[config.mk]
export PLATFORM = asap7
export DESIGN_NAME = reg_file_mp_flat
export DESIGN_NICKNAME = d
export VERILOG_FILES = /design/src/rtl/reg_file_pkg.sv /design/src/rtl/reg_file_mp_if.sv /design/src/rtl/reg_scoreboard.sv /design/src/rtl/reg_file_mp.sv /design/src/flat_wrapper.sv
export SDC_FILE = /design/constraint.sdc
export NUM_CORES = 2
export LEC_CHECK = 0
export ABC_CLOCK_PERIOD_IN_PS = 580
export BUFFER_PORTS_ARGS = -buffer_cell BUFx2_ASAP7_75t_R
export CAP_MARGIN = 5
export CELL_PAD_IN_SITES_DETAIL_PLACEMENT = 1
export CELL_PAD_IN_SITES_GLOBAL_PLACEMENT = 1
export CORE_UTILIZATION = 35
export CORNER = BC
export CTS_CLUSTER_DIAMETER = 30
export DETAILED_ROUTE_END_ITERATION = 6
export PLACE_DENSITY_LB_ADDON = 0.1
export SLEW_MARGIN = 10
export SYNTH_ARGS = -nofsm -noshare
export SYNTH_HDL_FRONTEND = slang
export SYNTH_SLANG_ARGS = --single-unit
[constraint.sdc]
# times in ps, capacitances in fF
create_clock -name clk -period 580 [get_ports clk]
set_input_delay 116 -clock clk [delete_from_list [all_inputs] [get_ports clk]]
set_output_delay 116 -clock clk [all_outputs]
set_load 2 [all_outputs]
[src/rtl/reg_file_pkg.sv]
// Shared constants, select type and range helper for the multi-port register file.
package reg_file_pkg;

   localparam int DATA_W_DEF   = 32;
   localparam int NUM_REGS_DEF = 16;
   localparam int ADDR_W_DEF   = 5;

   typedef logic [ADDR_W_DEF-1:0] reg_addr_t;

   function automatic logic sel_in_range(input int unsigned sel, input int unsigned num_regs);
      return sel < num_regs;
   endfunction

endpackage

[src/rtl/reg_file_mp_if.sv]
// Read, write and issue signals of the register file; master drives selects/writes, slave returns data.
interface reg_file_mp_if
   import reg_file_pkg::*;
#(
   parameter int DATA_W = DATA_W_DEF,
   parameter int ADDR_W = ADDR_W_DEF
);
   logic [ADDR_W-1:0] rd_sel_a, rd_sel_b, rd_sel_c;
   logic [DATA_W-1:0] rd_data_a, rd_data_b, rd_data_c;
   logic              rd_busy_a, rd_busy_b, rd_busy_c;
   logic              we0, we1;
   logic [ADDR_W-1:0] wsel0, wsel1;
   logic [DATA_W-1:0] wdata0, wdata1;
   logic              issue_valid;
   logic [ADDR_W-1:0] issue_sel;
   logic              any_busy;

   modport master (
      output rd_sel_a, rd_sel_b, rd_sel_c,
      output we0, wsel0, wdata0, we1, wsel1, wdata1,
      output issue_valid, issue_sel,
      input  rd_data_a, rd_data_b, rd_data_c,
      input  rd_busy_a, rd_busy_b, rd_busy_c,
      input  any_busy
   );

   modport slave (
      input  rd_sel_a, rd_sel_b, rd_sel_c,
      input  we0, wsel0, wdata0, we1, wsel1, wdata1,
      input  issue_valid, issue_sel,
      output rd_data_a, rd_data_b, rd_data_c,
      output rd_busy_a, rd_busy_b, rd_busy_c,
      output any_busy
   );
endinterface

[src/rtl/reg_scoreboard.sv]
// Busy-bit scoreboard: issue marks a register pending, a write on either port retires it.
module reg_scoreboard
   import reg_file_pkg::*;
#(
   parameter int NUM_REGS = NUM_REGS_DEF,
   parameter int ADDR_W   = ADDR_W_DEF
) (
   input  logic              clk,
   input  logic              reset,
   input  logic              issue_valid,
   input  logic [ADDR_W-1:0] issue_sel,
   input  logic              we0,
   input  logic [ADDR_W-1:0] wsel0,
   input  logic              we1,
   input  logic [ADDR_W-1:0] wsel1,
   input  logic [ADDR_W-1:0] look_sel_a,
   input  logic [ADDR_W-1:0] look_sel_b,
   input  logic [ADDR_W-1:0] look_sel_c,
   output logic              look_busy_a,
   output logic              look_busy_b,
   output logic              look_busy_c,
   output logic              any_busy
);

   logic [NUM_REGS-1:0] busy_q;
   logic [NUM_REGS-1:0] busy_d;

   // Issue is applied last so a new producer outranks a retiring one.
   always_comb begin
      busy_d = busy_q;
      for (int i = 0; i < NUM_REGS; i++) begin
         if (we0 && wsel0 == ADDR_W'(i)) busy_d[i] = 1'b0;
         if (we1 && wsel1 == ADDR_W'(i)) busy_d[i] = 1'b0;
         if (issue_valid && issue_sel == ADDR_W'(i)) busy_d[i] = 1'b1;
      end
   end

   always_ff @(posedge clk) begin
      if (!reset) busy_q <= '0;
      else        busy_q <= busy_d;
   end

   always_comb begin
      look_busy_a = 1'b0;
      look_busy_b = 1'b0;
      look_busy_c = 1'b0;
      for (int i = 0; i < NUM_REGS; i++) begin
         if (look_sel_a == ADDR_W'(i)) look_busy_a = busy_q[i];
         if (look_sel_b == ADDR_W'(i)) look_busy_b = busy_q[i];
         if (look_sel_c == ADDR_W'(i)) look_busy_c = busy_q[i];
      end
   end

   assign any_busy = |busy_q;

endmodule

[src/rtl/reg_file_mp.sv]
// Three-read / two-write register file with busy scoreboard.
// Define REG_FILE_BYPASS_EN to forward same-cycle writes to the read ports.
module reg_file_mp
   import reg_file_pkg::*;
#(
   parameter int DATA_W   = DATA_W_DEF,
   parameter int NUM_REGS = NUM_REGS_DEF,
   parameter int ADDR_W   = ADDR_W_DEF
) (
   input  logic         clk,
   input  logic         reset,
   reg_file_mp_if.slave rf
);

   logic [DATA_W-1:0] mem_q [NUM_REGS];
   logic [DATA_W-1:0] mem_d [NUM_REGS];
   logic [ADDR_W-1:0] rd_sel  [3];
   logic [DATA_W-1:0] rd_data [3];
   logic              rd_busy [3];
   logic              sb_busy [3];

   // Out-of-range write selects match no entry, so they vanish without aliasing.
   always_comb begin
      for (int i = 0; i < NUM_REGS; i++) begin
         mem_d[i] = mem_q[i];
         if (rf.we0 && rf.wsel0 == ADDR_W'(i)) mem_d[i] = rf.wdata0;
         if (rf.we1 && rf.wsel1 == ADDR_W'(i)) mem_d[i] = rf.wdata1;
      end
   end

   always_ff @(posedge clk) begin
      if (!reset) begin
         for (int i = 0; i < NUM_REGS; i++) mem_q[i] <= '0;
      end else begin
         mem_q <= mem_d;
      end
   end

   reg_scoreboard #(.NUM_REGS(NUM_REGS), .ADDR_W(ADDR_W)) u_scoreboard (
      .clk         (clk),
      .reset       (reset),
      .issue_valid (rf.issue_valid),
      .issue_sel   (rf.issue_sel),
      .we0         (rf.we0),
      .wsel0       (rf.wsel0),
      .we1         (rf.we1),
      .wsel1       (rf.wsel1),
      .look_sel_a  (rd_sel[0]),
      .look_sel_b  (rd_sel[1]),
      .look_sel_c  (rd_sel[2]),
      .look_busy_a (sb_busy[0]),
      .look_busy_b (sb_busy[1]),
      .look_busy_c (sb_busy[2]),
      .any_busy    (rf.any_busy)
   );

   assign rd_sel[0] = rf.rd_sel_a;
   assign rd_sel[1] = rf.rd_sel_b;
   assign rd_sel[2] = rf.rd_sel_c;

`ifdef REG_FILE_BYPASS_EN
   logic [2:0] fwd;

   always_comb begin
      fwd = '0;
      for (int p = 0; p < 3; p++) begin
         rd_data[p] = '0;
         for (int i = 0; i < NUM_REGS; i++) begin
            if (rd_sel[p] == ADDR_W'(i)) rd_data[p] = mem_q[i];
         end
         if (reset && sel_in_range(32'(rd_sel[p]), NUM_REGS)) begin
            if (rf.we0 && rf.wsel0 == rd_sel[p]) begin
               rd_data[p] = rf.wdata0;
               fwd[p]     = 1'b1;
            end
            if (rf.we1 && rf.wsel1 == rd_sel[p]) begin
               rd_data[p] = rf.wdata1;
               fwd[p]     = 1'b1;
            end
         end
         // Forwarded data is final unless a new producer claims the register this cycle.
         rd_busy[p] = sb_busy[p] & ~(fwd[p] & ~(rf.issue_valid && rf.issue_sel == rd_sel[p]));
      end
   end
`else
   always_comb begin
      for (int p = 0; p < 3; p++) begin
         rd_data[p] = '0;
         for (int i = 0; i < NUM_REGS; i++) begin
            if (rd_sel[p] == ADDR_W'(i)) rd_data[p] = mem_q[i];
         end
         rd_busy[p] = sb_busy[p];
      end
   end
`endif

   assign rf.rd_data_a = rd_data[0];
   assign rf.rd_data_b = rd_data[1];
   assign rf.rd_data_c = rd_data[2];
   assign rf.rd_busy_a = rd_busy[0];
   assign rf.rd_busy_b = rd_busy[1];
   assign rf.rd_busy_c = rd_busy[2];

endmodule

[src/flat_wrapper.sv]
// flat-port wrapper written by rule: the top's interface ports become plain ports
module reg_file_mp_flat import reg_file_pkg::*;
#(
   parameter int DATA_W   = DATA_W_DEF,
   parameter int NUM_REGS = NUM_REGS_DEF,
   parameter int ADDR_W   = ADDR_W_DEF
)
  (clk, reset, rf_rd_sel_a, rf_rd_sel_b, rf_rd_sel_c, rf_we0, rf_wsel0, rf_wdata0, rf_we1, rf_wsel1, rf_wdata1, rf_issue_valid, rf_issue_sel, rf_rd_data_a, rf_rd_data_b, rf_rd_data_c, rf_rd_busy_a, rf_rd_busy_b, rf_rd_busy_c, rf_any_busy);
  reg_file_mp_if #(.DATA_W(DATA_W), .ADDR_W(ADDR_W)) rf_i ();
  input  logic clk;
  input  logic reset;
  input wire logic [$bits(rf_i.rd_sel_a)-1:0] rf_rd_sel_a;
  input wire logic [$bits(rf_i.rd_sel_b)-1:0] rf_rd_sel_b;
  input wire logic [$bits(rf_i.rd_sel_c)-1:0] rf_rd_sel_c;
  input wire logic [$bits(rf_i.we0)-1:0] rf_we0;
  input wire logic [$bits(rf_i.wsel0)-1:0] rf_wsel0;
  input wire logic [$bits(rf_i.wdata0)-1:0] rf_wdata0;
  input wire logic [$bits(rf_i.we1)-1:0] rf_we1;
  input wire logic [$bits(rf_i.wsel1)-1:0] rf_wsel1;
  input wire logic [$bits(rf_i.wdata1)-1:0] rf_wdata1;
  input wire logic [$bits(rf_i.issue_valid)-1:0] rf_issue_valid;
  input wire logic [$bits(rf_i.issue_sel)-1:0] rf_issue_sel;
  output wire logic [$bits(rf_i.rd_data_a)-1:0] rf_rd_data_a;
  output wire logic [$bits(rf_i.rd_data_b)-1:0] rf_rd_data_b;
  output wire logic [$bits(rf_i.rd_data_c)-1:0] rf_rd_data_c;
  output wire logic [$bits(rf_i.rd_busy_a)-1:0] rf_rd_busy_a;
  output wire logic [$bits(rf_i.rd_busy_b)-1:0] rf_rd_busy_b;
  output wire logic [$bits(rf_i.rd_busy_c)-1:0] rf_rd_busy_c;
  output wire logic [$bits(rf_i.any_busy)-1:0] rf_any_busy;
  assign rf_i.rd_sel_a = rf_rd_sel_a;
  assign rf_i.rd_sel_b = rf_rd_sel_b;
  assign rf_i.rd_sel_c = rf_rd_sel_c;
  assign rf_i.we0 = rf_we0;
  assign rf_i.wsel0 = rf_wsel0;
  assign rf_i.wdata0 = rf_wdata0;
  assign rf_i.we1 = rf_we1;
  assign rf_i.wsel1 = rf_wsel1;
  assign rf_i.wdata1 = rf_wdata1;
  assign rf_i.issue_valid = rf_issue_valid;
  assign rf_i.issue_sel = rf_issue_sel;
  assign rf_rd_data_a = rf_i.rd_data_a;
  assign rf_rd_data_b = rf_i.rd_data_b;
  assign rf_rd_data_c = rf_i.rd_data_c;
  assign rf_rd_busy_a = rf_i.rd_busy_a;
  assign rf_rd_busy_b = rf_i.rd_busy_b;
  assign rf_rd_busy_c = rf_i.rd_busy_c;
  assign rf_any_busy = rf_i.any_busy;
  reg_file_mp #(.DATA_W(DATA_W), .NUM_REGS(NUM_REGS), .ADDR_W(ADDR_W)) u_core (.clk(clk), .reset(reset), .rf(rf_i));
endmodule
==> flow_metrics.env <==
export IMPL_status="completed"
export IMPL_synth_compound_area_share_pct=45.0
export IMPL_synth_nets=5095
export IMPL_area_growth_pct=2.15
export IMPL_cp_common_cell="BUFx2"
export IMPL_grt_usage_pct=17.6
export IMPL_cts_setup_buffers=0
export IMPL_synth_area_leader_cell="DFFHQNx1"
export IMPL_synth_fa_ha_area_share_pct=0
export IMPL_synthSimpleGateAreaFrac_pct=19.2
export IMPL_syn_cell_area_um2=600
export IMPL_placed_cell_area_um2=597
export IMPL_core_um2=1710
export IMPL_ant_nets=0
export IMPL_remaining_drc_errors=0
export IMPL_path_clk_slew_ps=14
export IMPL_fp_row_count=153
export IMPL_initial_utilization_pct=35.1
export IMPL_ys_warn_count=1
export IMPL_period_needed_ps=520
export IMPL_wirelength_um=29300
export IMPL_maxCapViolCount=0
export IMPL_h_tree_depth=2
export IMPL_cts_hold_buf=0
export IMPL_grt_pass1_vias=45100
export IMPL_hold_viol=0
export IMPL_worst_pin_slew_ps=265
export IMPL_n_fill_cell=9891
export IMPL_setup_viol=0
export IMPL_place_gp_congestion=0.674
export IMPL_highest_layer="M7"
export IMPL_synth_xor_area_share_pct=0
export IMPL_num_vias=57500
export IMPL_hold_class="flip-flop to flip-flop"
export IMPL_gr_total_overflow=0
export IMPL_yosys_area_top_type_share_pct=25.7
export IMPL_grt_pass1_wl_um=38000
export IMPL_syn_inst=4996
export IMPL_synth_area_per_cell_um2=0.120
export IMPL_cp_slowest_stage_delay_ps=69
export IMPL_fmax_mhz=1920
export IMPL_cp_arrival_ps=404
export IMPL_dp_hpwl_um=20400
export IMPL_layout_drive_gt1_share_pct=48.9
export IMPL_vias_per_cell=11.1
export IMPL_maxSlewHeadroom_pct=17.1
export IMPL_nets=4877
export IMPL_cp_top_family="buffers and inverters"
export IMPL_drt_m2_wl_um=10700
export IMPL_port_buffers=198
export IMPL_diodes=0
export IMPL_synth_area_leaders="DFFHQNx1 (26%), OA211x2 (18%), OA22x2 (7.3%)"
export IMPL_clock_path_buffers=3
export IMPL_synth_comb_area_leader="compound AO/OA/AOI/OAI gates"
export IMPL_numCtsBuffers=35
export IMPL_critPathLaunchType="input pin"
export IMPL_cts_resized=0
export IMPL_seqCellArea_um2=154
export IMPL_wl_m4_um=3950
export IMPL_skew_ps=0
export IMPL_ys_types=41
export IMPL_critPathKind="input pin to output pin"
export IMPL_slew_viol_final=0
export IMPL_crit_slowest_cell="OR3x1"
export IMPL_ir_drop_mv=2.46
export IMPL_drtIter0Drc=1764
export IMPL_die_area_um2=1880
export IMPL_cp_num_buf_inv=4
export IMPL_cellLeakagePower_nw=463
export IMPL_clk_latency_ps=79
export IMPL_wl_m3_um=13000
export IMPL_die_x_um=43.4
export IMPL_cts_tree="done"
export IMPL_setup_tns_ps=0
export IMPL_cp_max_fo=21
export IMPL_cp_end_kind="output pin"
export IMPL_crit_chain="BUFx2 -> INVx2 -> OR3x1 -> BUFx3 -> OA222x2 -> AOI22x1 -> OR4x1 -> BUFx2"
export IMPL_dr_pass1_iters=6
export IMPL_p_per_area_nw_per_um2=5240
export IMPL_die_y_um=43.4
export IMPL_grt_start_max_net_pins=182
export IMPL_timing_final_crit_share_pct=89.7
export IMPL_stdcell_area_um2=613
export IMPL_io_pins=199
export IMPL_post_drt_wl_per_cell_um=5.66
export IMPL_ys_seq_area_share_pct=25.7
export IMPL_ys_ff_latch=528
export IMPL_multiInputGateArea_um2=387
export IMPL_rsz0062_at_grt="no"
export IMPL_worst_endpoint_required_ps=464
export IMPL_root_buffer="BUFx8"
export IMPL_cts_sinks=528
==> worst paths after layout <==
| path | start | endpoint | slack, ps | depth (start not counted) |
|---|---|---|---|---|
| hold / removal | u_core.u_scoreboard.busy_q[6] | u_core.u_scoreboard.busy_q[6] | 57 | 2 |
| setup reg to reg | u_core.mem_q[258] | u_core.mem_q[258] | 460 | 3 |
| setup / recovery | rf_rd_sel_c[2] | rf_rd_data_c[31] | 60 | 8 |
| hold reg to reg | u_core.u_scoreboard.busy_q[6] | u_core.u_scoreboard.busy_q[6] | 57 | 2 |
==> through the flow <==
step	hold slack (ps)	worst slack [ps]	utilization, %	std cells	power (mW)
finish	57.0	59.6	35.8	5186	3.21
global placement	56.1	73.1	34.9	5122	2.00
detailed placement	56.2	72.1	34.9	5122	2.00
floorplan	50.4	175	-	4996	1.87
CTS	56.8	71.3	35.8	5184	3.20
global route	59.1	56.9	35.8	5186	3.26
==> flip-flops by register name (all words and copies together) (netlist names) <==
signal,count
u_core.mem_q,512
u_core.u_scoreboard.busy_q,16
==> cells in the final DEF (no fill, tap or decap), types with 23 or more instances in the layout <==
cell type	instances
OA211x2	905
BUFx6f	29
OA222x2	94
OR4x1	66
AO21x1	353
AO32x1	72
AOI21x1	51
AOI211x1	23
BUFx2	198
DFFHQNx1	528
AOI22x1	25
OAI22x1	38
OA21x2	237
OAI21x1	66
OA22x2	299
NOR2x1	255
AND3x1	58
BUFx16f	34
AO221x1	73
BUFx3	141
NAND2x1	322
OR3x1	149
OR2x2	229
INVx1	307
AND2x2	120
==> cell type report <==
| cell class | instances | area share [%] |
|---|---|---|
| Clock buffer | 48 | 2.13 |
| Clock inverter | 14 | 0.319 |
| Inverter | 312 | 2.24 |
| Multi-Input combinational cell | 3531 | 63.2 |
| Sequential cell | 528 | 25.1 |
| Tap cell | 383 | 1.82 |
| Timing Repair Buffer | 370 | 5.18 |
==> layer usage <==
| layer | global-route usage [%] | vias up |
|---|---|---|
| M1 | - | 18300 |
| M2 | 40.0 | 33600 |
| M3 | 33.2 | 4957 |
| M4 | 7.33 | 581 |
| M5 | 5.45 | 24 |
| M6 | 0.214 | 10 |
| M7 | 0.589 | - |
==> where the power goes <==
| part | total [mW] | internal, mW | switching (mW) |
|---|---|---|---|
| logic | 0.511 | 0.197 | 0.314 |
| registers | 1.45 | 1.41 | 0.0397 |
| clock network | 1.25 | 0.645 | 0.602 |
| total | 3.21 | 2.26 | 0.955 |
==> synthesized netlist by cell type <==
cell,number
BUFx4f,3
BUFx2,564
AO33x2,4
OA21x2,237
BUFx3,50
AOI22x1,25
BUFx5,1
INVx1,307
AO32x1,72
NAND2x1,325
AO221x1,73
OR2x2,229
OR4x1,66
OA22x2,299
AOI221x1,3
NAND3x1,17
OAI21x1,66
INVx4,1
NOR3x1,3
OAI22x1,38
AND3x1,58
OA33x2,3
NOR2x1,255
AOI211x1,23
AND4x1,22
OR5x1,8
OA211x2,905
OA221x2,1
AND2x2,120
INVx2,4
NAND2x2,4
OR4x2,1
DFFHQNx1,528
OR3x1,149
AOI21x1,51
AO21x1,353
OR5x2,1
AO22x1,10
BUFx6f,7
AND5x1,16
OA222x2,94
==> worst register-to-register path, stage delays in order (launching register included) <==
cell	delay, ps
DFFHQNx1	55
NOR2x1	15
AO221x1	25
OA211x2	26
==> logic make-up (layout without fill, tap and decap cells) <==
kind of cell | Yosys count | after routing
AOI/OAI and AO/OA | 2257 | 2257
buffers and inverters | 937 | 744
and+or+nand+nor | 1274 | 1274
DFF | 528 | 528
(Power assumes the default switching activity.)
